--- src/rtl/snitch_apb_initiator_pkg.sv ---
// Shared types for the snitch APB4 initiator.
// Holds the default APB request/response structs and the width constants behind them.
package snitch_apb_initiator_pkg;

    localparam int unsigned ApbAddrWidth = 32;
    localparam int unsigned ApbDataWidth = 32;
    localparam int unsigned ApbStrbWidth = ApbDataWidth / 8;

    typedef logic [ApbAddrWidth-1:0] apb_addr_t;
    typedef logic [ApbDataWidth-1:0] apb_data_t;
    typedef logic [ApbStrbWidth-1:0] apb_strb_t;
    typedef logic [2:0]              apb_prot_t;

    typedef struct packed {
        apb_addr_t paddr;
        apb_prot_t pprot;
        logic      psel;
        logic      penable;
        logic      pwrite;
        apb_data_t pwdata;
        apb_strb_t pstrb;
    } apb_req_t;

    typedef struct packed {
        logic      pready;
        apb_data_t prdata;
        logic      pslverr;
    } apb_resp_t;

endpackage

--- src/rtl/snitch_apb_initiator.sv ---
// APB4 initiator: one valid/ready request becomes one APB transfer, one valid/ready response.
// Ports: clk_i/rst_ni, req_* request channel, rsp_* response channel, timeout_o pulse, apb_req_o/apb_resp_i.
module snitch_apb_initiator
    import snitch_apb_initiator_pkg::*;
#(
    parameter int unsigned AddrWidth     = 32,
    parameter int unsigned DataWidth     = 32,
    parameter int unsigned StrbWidth     = DataWidth / 8,
    parameter int unsigned TimeoutCycles = 256,
    parameter type         apb_req_t     = snitch_apb_initiator_pkg::apb_req_t,
    parameter type         apb_resp_t    = snitch_apb_initiator_pkg::apb_resp_t
) (
    input  logic                 clk_i,
    input  logic                 rst_ni,
    input  logic                 req_valid_i,
    output logic                 req_ready_o,
    input  logic [AddrWidth-1:0] req_addr_i,
    input  logic                 req_write_i,
    input  logic [DataWidth-1:0] req_wdata_i,
    input  logic [StrbWidth-1:0] req_strb_i,
    input  logic [2:0]           req_prot_i,
    output logic                 rsp_valid_o,
    input  logic                 rsp_ready_i,
    output logic [DataWidth-1:0] rsp_rdata_o,
    output logic                 rsp_error_o,
    output logic                 timeout_o,
    output apb_req_t             apb_req_o,
    input  apb_resp_t            apb_resp_i
);

    typedef enum logic [1:0] {
        IDLE   = 2'd0,
        SETUP  = 2'd1,
        ACCESS = 2'd2,
        RESP   = 2'd3
    } state_e;

    state_e state_q, state_d;

    logic [AddrWidth-1:0] addr_q;
    logic                 write_q;
    logic [DataWidth-1:0] wdata_q;
    logic [StrbWidth-1:0] strb_q;
    logic [2:0]           prot_q;
    logic [DataWidth-1:0] rdata_q;
    logic                 error_q;
    logic                 timeout_q;

    logic psel;
    logic penable;
    logic accept;
    logic done;
    logic timeout_hit;

    // Forced abort when the responder stalls too long; pready always wins.
    if (TimeoutCycles > 0) begin : g_timeout
        localparam int unsigned CntW = $clog2(TimeoutCycles + 1);
        logic [CntW-1:0] cnt_q;

        always_ff @(posedge clk_i or negedge rst_ni) begin
            if (!rst_ni) begin
                cnt_q <= '0;
            end else if (state_q == SETUP) begin
                cnt_q <= '0;
            end else if (state_q == ACCESS && !apb_resp_i.pready) begin
                cnt_q <= cnt_q + CntW'(1);
            end
        end

        assign timeout_hit = (state_q == ACCESS)
                           && !apb_resp_i.pready
                           && (cnt_q == CntW'(TimeoutCycles - 1));
    end else begin : g_no_timeout
        assign timeout_hit = 1'b0;
    end

    always_ff @(posedge clk_i or negedge rst_ni) begin
        if (!rst_ni) begin
            state_q <= IDLE;
        end else begin
            state_q <= state_d;
        end
    end

    always_comb begin
        state_d     = state_q;
        req_ready_o = 1'b0;
        rsp_valid_o = 1'b0;
        psel        = 1'b0;
        penable     = 1'b0;
        accept      = 1'b0;
        done        = 1'b0;
        unique case (state_q)
            IDLE: begin
                req_ready_o = 1'b1;
                if (req_valid_i) begin
                    accept  = 1'b1;
                    state_d = SETUP;
                end
            end
            SETUP: begin
                psel    = 1'b1;
                state_d = ACCESS;
            end
            ACCESS: begin
                psel    = 1'b1;
                penable = 1'b1;
                if (apb_resp_i.pready) begin
                    done    = 1'b1;
                    state_d = RESP;
                end else if (timeout_hit) begin
                    state_d = RESP;
                end
            end
            RESP: begin
                rsp_valid_o = 1'b1;
                if (rsp_ready_i) begin
                    state_d = IDLE;
                end
            end
            default: state_d = IDLE;
        endcase
    end

    always_ff @(posedge clk_i or negedge rst_ni) begin
        if (!rst_ni) begin
            addr_q  <= '0;
            write_q <= 1'b0;
            wdata_q <= '0;
            strb_q  <= '0;
            prot_q  <= '0;
        end else if (accept) begin
            addr_q  <= req_addr_i;
            write_q <= req_write_i;
            wdata_q <= req_wdata_i;
            strb_q  <= req_strb_i;
            prot_q  <= req_prot_i;
        end
    end

    always_ff @(posedge clk_i or negedge rst_ni) begin
        if (!rst_ni) begin
            rdata_q   <= '0;
            error_q   <= 1'b0;
            timeout_q <= 1'b0;
        end else begin
            timeout_q <= 1'b0;
            if (done) begin
                rdata_q <= write_q ? '0 : apb_resp_i.prdata;
                error_q <= apb_resp_i.pslverr;
            end else if (timeout_hit) begin
                rdata_q   <= '0;
                error_q   <= 1'b1;
                timeout_q <= 1'b1;
            end
        end
    end

    always_comb begin
        apb_req_o         = '0;
        apb_req_o.paddr   = addr_q;
        apb_req_o.pprot   = prot_q;
        apb_req_o.psel    = psel;
        apb_req_o.penable = penable;
        apb_req_o.pwrite  = write_q;
        apb_req_o.pwdata  = wdata_q;
        // Reads never carry strobes on APB4.
        apb_req_o.pstrb   = write_q ? strb_q : '0;
    end

    assign rsp_rdata_o = rdata_q;
    assign rsp_error_o = error_q;
    assign timeout_o   = timeout_q;

endmodule

--- config.mk ---
export PLATFORM = ihp-sg13g2
export DESIGN_NAME = snitch_apb_initiator
export DESIGN_NICKNAME = d
export VERILOG_FILES = /design/src/rtl/snitch_apb_initiator_pkg.sv /design/src/rtl/snitch_apb_initiator.sv
export SDC_FILE = /design/constraint.sdc
export NUM_CORES = 1
export LEC_CHECK = 0
export BUFFER_PORTS_ARGS = -buffer_cell sg13g2_buf_2
export CORE_UTILIZATION = 48
export CTS_CLUSTER_SIZE = 8
export DETAILED_ROUTE_END_ITERATION = 16
export HOLD_SLACK_MARGIN = 0.15
export PLACE_DENSITY = 0.82
export RECOVER_POWER = 25
export SLEW_MARGIN = 10
export SYNTH_ARGS = -nofsm -noshare
export SYNTH_HDL_FRONTEND = slang
export SYNTH_SLANG_ARGS = --single-unit
--- constraint.sdc ---
create_clock -name clk_i -period 1.7 [get_ports clk_i]
set_clock_uncertainty 0.05 [all_clocks]
set_input_delay 0.17 -clock clk_i [delete_from_list [all_inputs] [get_ports clk_i]]
set_output_delay 0.17 -clock clk_i [all_outputs]
set_load 0.1 [all_outputs]
After elaboration in Yosys (flattened, before gate mapping)
Index checks and enable logic that the tools add are counted.
{ "word_totals": {"reg_bits": 117, "latch_bits": 0, "mem_bits_rw": 0, "rom_bits": 0, "inputBits": 110, "output_inout_bits": 110, "wordCells": 49, "memories": 0} }
{ "classes": {"n_addsub": 1, "mul": 0, "n_div": 0, "magnitude_cmp": 0, "n_eq_ne": 7, "n_shift": 0, "n_mux": 23, "bitwise_logic": 0, "n_reduce_logical": 8} }
{ "ops": {"columns": ["cell", "n"], "rows": [
  ["32-bit 2-to-1 mux", 3],
  ["9-bit 2-to-1 mux", 2],
  ["1-bit 2-to-1 mux", 12],
  ["9-bit by 1-bit adder with 9-bit output, second input constant", 1],
  ["9-bit by 8-bit equality test with 1-bit output, second input constant", 1],
  ["2-bit 2-to-1 mux", 4],
  ["2-bit one-hot mux with 4 select lines", 1],
  ["2-bit equality test, second input constant", 2],
  ["4-bit 2-to-1 mux", 1],
  ["2-bit inequality test, second input constant", 2],
  ["2-bit nonzero test", 2],
  ["3-bit inequality test, second input constant", 1],
  ["3-bit AND reduction", 1],
  ["2-bit by 1-bit equality test with 1-bit output, second input constant", 1],
  ["1-bit logical AND", 2],
  ["2-bit logical NOT", 1],
  ["2-bit OR reduction", 1],
  ["1-bit logical NOT", 1]
]} }

Logic depth before layout (Yosys ltp)
{ "depth": {"depth_word": 6, "mapped_depth": 6, "ltp_nobuf": 4} }

Worst setup path before layout
Ideal clock, no wire load.
{ "synth_timing": {"path_kind": "reg2reg", "startpoint": "register state_q[0]", "endpoint": "register g_timeout.cnt_q[5]", "setup_time_ns": 0.123, "arrival_ns": 1.301, "required_ns": 1.527, "slack_ns": 0.226, "path_stages_with_launch": 6, "n_path_buf": 1, "synth_period_minus_slack_ns": 1.474, "path_cell_list": "dfrbpq_1 buf_1 inv_1 nor2_1 o21ai_1 nand3_1"} }
{ "synth_between": {"elab_chain_cells": 3, "word_cells_on_any_way": 5, "cone_classes": "2 x eq/ne; 1 x mux; 2 x reduce/logical"} }
{ "synth_rtl": {"columns": ["element", "line", "rtl"], "rows": [
  ["from (decl)", "snitch_apb_initiator.sv:38", "state_e state_q, state_d;"],
  ["from (signal assigned)", "snitch_apb_initiator.sv:81", "state_q <= state_d;"],
  ["2-bit equality test", "snitch_apb_initiator.sv:65", "end else if (state_q == ACCESS && !apb_resp_i.pready) begin"],
  ["1-bit logical AND", "snitch_apb_initiator.sv:65", null],
  ["2-bit nonzero test (no source line)", null, null],
  ["to (signal assigned)", "snitch_apb_initiator.sv:66", "cnt_q <= cnt_q + CntW'(1);"],
  ["to (decl)", "snitch_apb_initiator.sv:58", "logic [CntW-1:0] cnt_q;"]
]} }
Several ways; a longest one is shown, not always the timed one.
A chain may end at the register's enable or synchronous reset.

==> flow_metrics.py <==
metrics = {
    "global_route": {
        "grt_pass1_wl_um": 39800,
        "grt_max_degree": 17,
        "track_usage": 0.123,
        "antenna_found_initial": 0,
        "grt_pass1_vias": 5048,
        "globalRoute.totalOverflow": 0,
    },
    "clock_tree": {
        "clock-sinks": 117,
        "path_clk_slew_ps": 40,
        "cts_buffers": 49,
        "clockBufferDepth": 3,
        "cts_max_level": 5,
        "cts_tree": "built",
        "cts_root_buf": "buf_4",
        "clk_latency_ps": 420,
    },
    "sta": {
        "setup_viol": 0,
        "finalHoldViolCount": 0,
        "relSlewSlack": 0.875,
        "slew_violations": 0,
        "grt_setup_unrepaired": "false",
        "period_minus_slack_ps": 1570,
        "fin_setup_tns_ps": 0,
        "post-route-period-util": 0.922,
        "drv_fanout": 1,
        "worst_pin_slew_ps": 312,
        "clock.fmax_mhz": 638,
    },
    "floorplanning": {
        "num_rows": 35,
        "ios": 220,
        "core-area_mm2": 0.0180,
        "die_area_mm2": 0.0296,
        "initial_utilization": 0.499,
        "die_y_um": 172,
        "tap_cells": 0,
        "die_w_um": 172,
    },
    "yosys": {
        "synth_top_area_cell": "dfrbpq_1",
        "synth_simple_gate_area_share": 0.0582,
        "synthesis.area_mm2": 0.00900,
        "synth_top_flop_cell": "dfrbpq_1",
        "yosysMostFrequentCell": "dfrbpq_1",
        "synth_xor_area_frac": 0,
        "synth_comb_area_leader": "multiplexers",
        "yosys_warnings": 1,
        "synth-seq-area-share": 0.637,
        "synth_area_leaders": "dfrbpq_1, mux2_1, o21ai_1",
        "syn_avg_cell_area_um2": 22.9,
        "synth_commonest_cells": "dfrbpq_1, mux2_1, o21ai_1",
        "muxShareOfSynthArea": 0.145,
        "synth-compound-area-share": 0.0944,
        "synth_cells": 394,
        "yosysUniqueCellTypes": 30,
        "synth_nets": 504,
        "synth_top_area_share": 0.637,
        "ys_ff_latch": 117,
    },
    "critical_path": {
        "rr_worst_depth": 6,
        "critPathMaxFanout": 8,
        "crit_path_end_kind": "output port",
        "cp-start-kind": "register",
        "crit_type": "reg -> out",
        "slowest_delay_ps": 220,
        "cp.required_ps": 1480,
        "cp_cell_sequence": "buf_1 > nand2b_2 > buf_1 > nand2_1 > buf_2",
        "cp_common_cell": "buf_1",
        "crit_arrival_ps": 1350,
        "critPathSlowestCell": "buf_2",
    },
    "finish": {
        "syn_to_final_growth_pct": 53.6,
        "drive_gt1_frac": 0.340,
        "antenna_cells": 0,
        "final_nets": 919,
    },
    "placement": {
        "hpwlAfterDp_um": 16700,
        "io_buffer_count": 219,
        "place.gp.congestion": 0.604,
    },
    "worst_hold_path": {
        "hp-class": "in -> reg",
        "min_path_cells": 3,
    },
    "route": {
        "drc": 0,
        "final_antenna_net_count": 0,
        "routed_via_density": 6.02,
        "drtPass1Iterations": 5,
        "wl_per_cell_um": 33.5,
        "drtIter0Drc": 437,
        "num_vias": 4925,
        "wirelength_um": 27400,
    },
    "job": {
        "max_cap_violations": 0,
    },
    "power_and_ir_drop": {
        "static-leakage-power_nw": 415,
        "irDropWorstVdd_uv": 15000,
        "power_density_mw_per_mm2": 1160,
        "p_total_w": 0.0160,
    },
    "status": {
        "violations": "max-fanout violations",
        "status": "complete, but fails checks",
    },
}
## critical path, delay by kind of cell, from the launching register on
kind          cells  cell delay [ps]
buf+inv           3              530
flops             1              200
simple gates      2              200
## flip-flops by register name, indices dropped and copies added, names as in the netlist
signal	flops
addr_q	32
g_timeout.cnt_q	9
prot_q	3
rsp_error_o	1
rsp_rdata_o	32
state_q	2
strb_q	4
timeout_o	1
wdata_q	32
write_q	1
## where the power goes
part,switching (W),internal [W]
Sequential,0.000660,0.00553
Clock,0.000891,0.00141
Combinational,0.00568,0.00185
## stage by stage
step / cell area, um^2 / setup slack [ps] / hold WS, ps / util / std cells
after global routing: 13800 / 20.9 / 226 / 0.767 / 818
after CTS: 13800 / 48.5 / 240 / 0.767 / 818
after global placement: 11000 / 343 / 229 / 0.612 / 643
after floorplan: 9000 / 226 / 206 / - / 394
final: 13800 / 133 / 257 / 0.767 / 818
after detailed placement: 11000 / 329 / 236 / 0.612 / 643
## cells in the final DEF, fill, tap and decap left out, types with 2 or more instances in the layout
| cell | n |
|---|---|
| nor3_1 | 8 |
| a21oi_1 | 7 |
| or2_1 | 2 |
| o21ai_1 | 43 |
| buf_2 | 224 |
| buf_4 | 34 |
| buf_1 | 49 |
| dlygate4sd3_1 | 115 |
| nand3b_1 | 3 |
| nor4_1 | 2 |
| inv_1 | 50 |
| nor2b_1 | 3 |
| nand2_1 | 10 |
| nand3_1 | 6 |
| mux2_1 | 72 |
| buf_8 | 16 |
| a22oi_1 | 34 |
| nand2b_1 | 3 |
| and2_1 | 6 |
| dfrbpq_1 | 117 |
| nor2_1 | 4 |
## final cells by class
cell class / count / area, um^2
fillers: 642 / 4210
flip-flops and latches: 117 / 5730
repair buffers: 389 / 4280
clock inverters: 11 / 59.9
multi-input cells: 213 / 2690
clock buffers: 49 / 856
inverters: 39 / 212
## metal layers
| layer | track usage | wire, um |
|---|---|---|
| Metal2 | 0.325 | 14900 |
| Metal5 | 0 | 19 |
| Metal3 | 0.174 | 11000 |
| Metal4 | 0.0118 | 1470 |
## path summary, 6_finish.rpt
check,from,to,slack (ps)
min,req_addr_i[7],addr_q[7],260
min in group asynchronous,rst_ni,addr_q[25],480
max in group asynchronous,rst_ni,rsp_rdata_o[21],580
min reg2reg,rsp_rdata_o[17],rsp_rdata_o[17],260
max,state_q[1],apb_req_o[38],130
max reg2reg,state_q[1],rsp_rdata_o[25],190
## kinds of logic (layout without fill, tap and decap cells)
family,count (synthesis),count (layout)
AOI/OAI and AO/OA,86,86
buffers and inverters,64,488
DFF,117,117
muxes,72,72
and+or+nand+nor,55,55
## repair_timing
item	CTS	global route
setup buffers	0	0
hold endpoints to repair	120	0
hold buffers	115	0
setup endpoints to repair	0	4
gates resized for setup	0	1
Power figures use the tool's default switching activity.
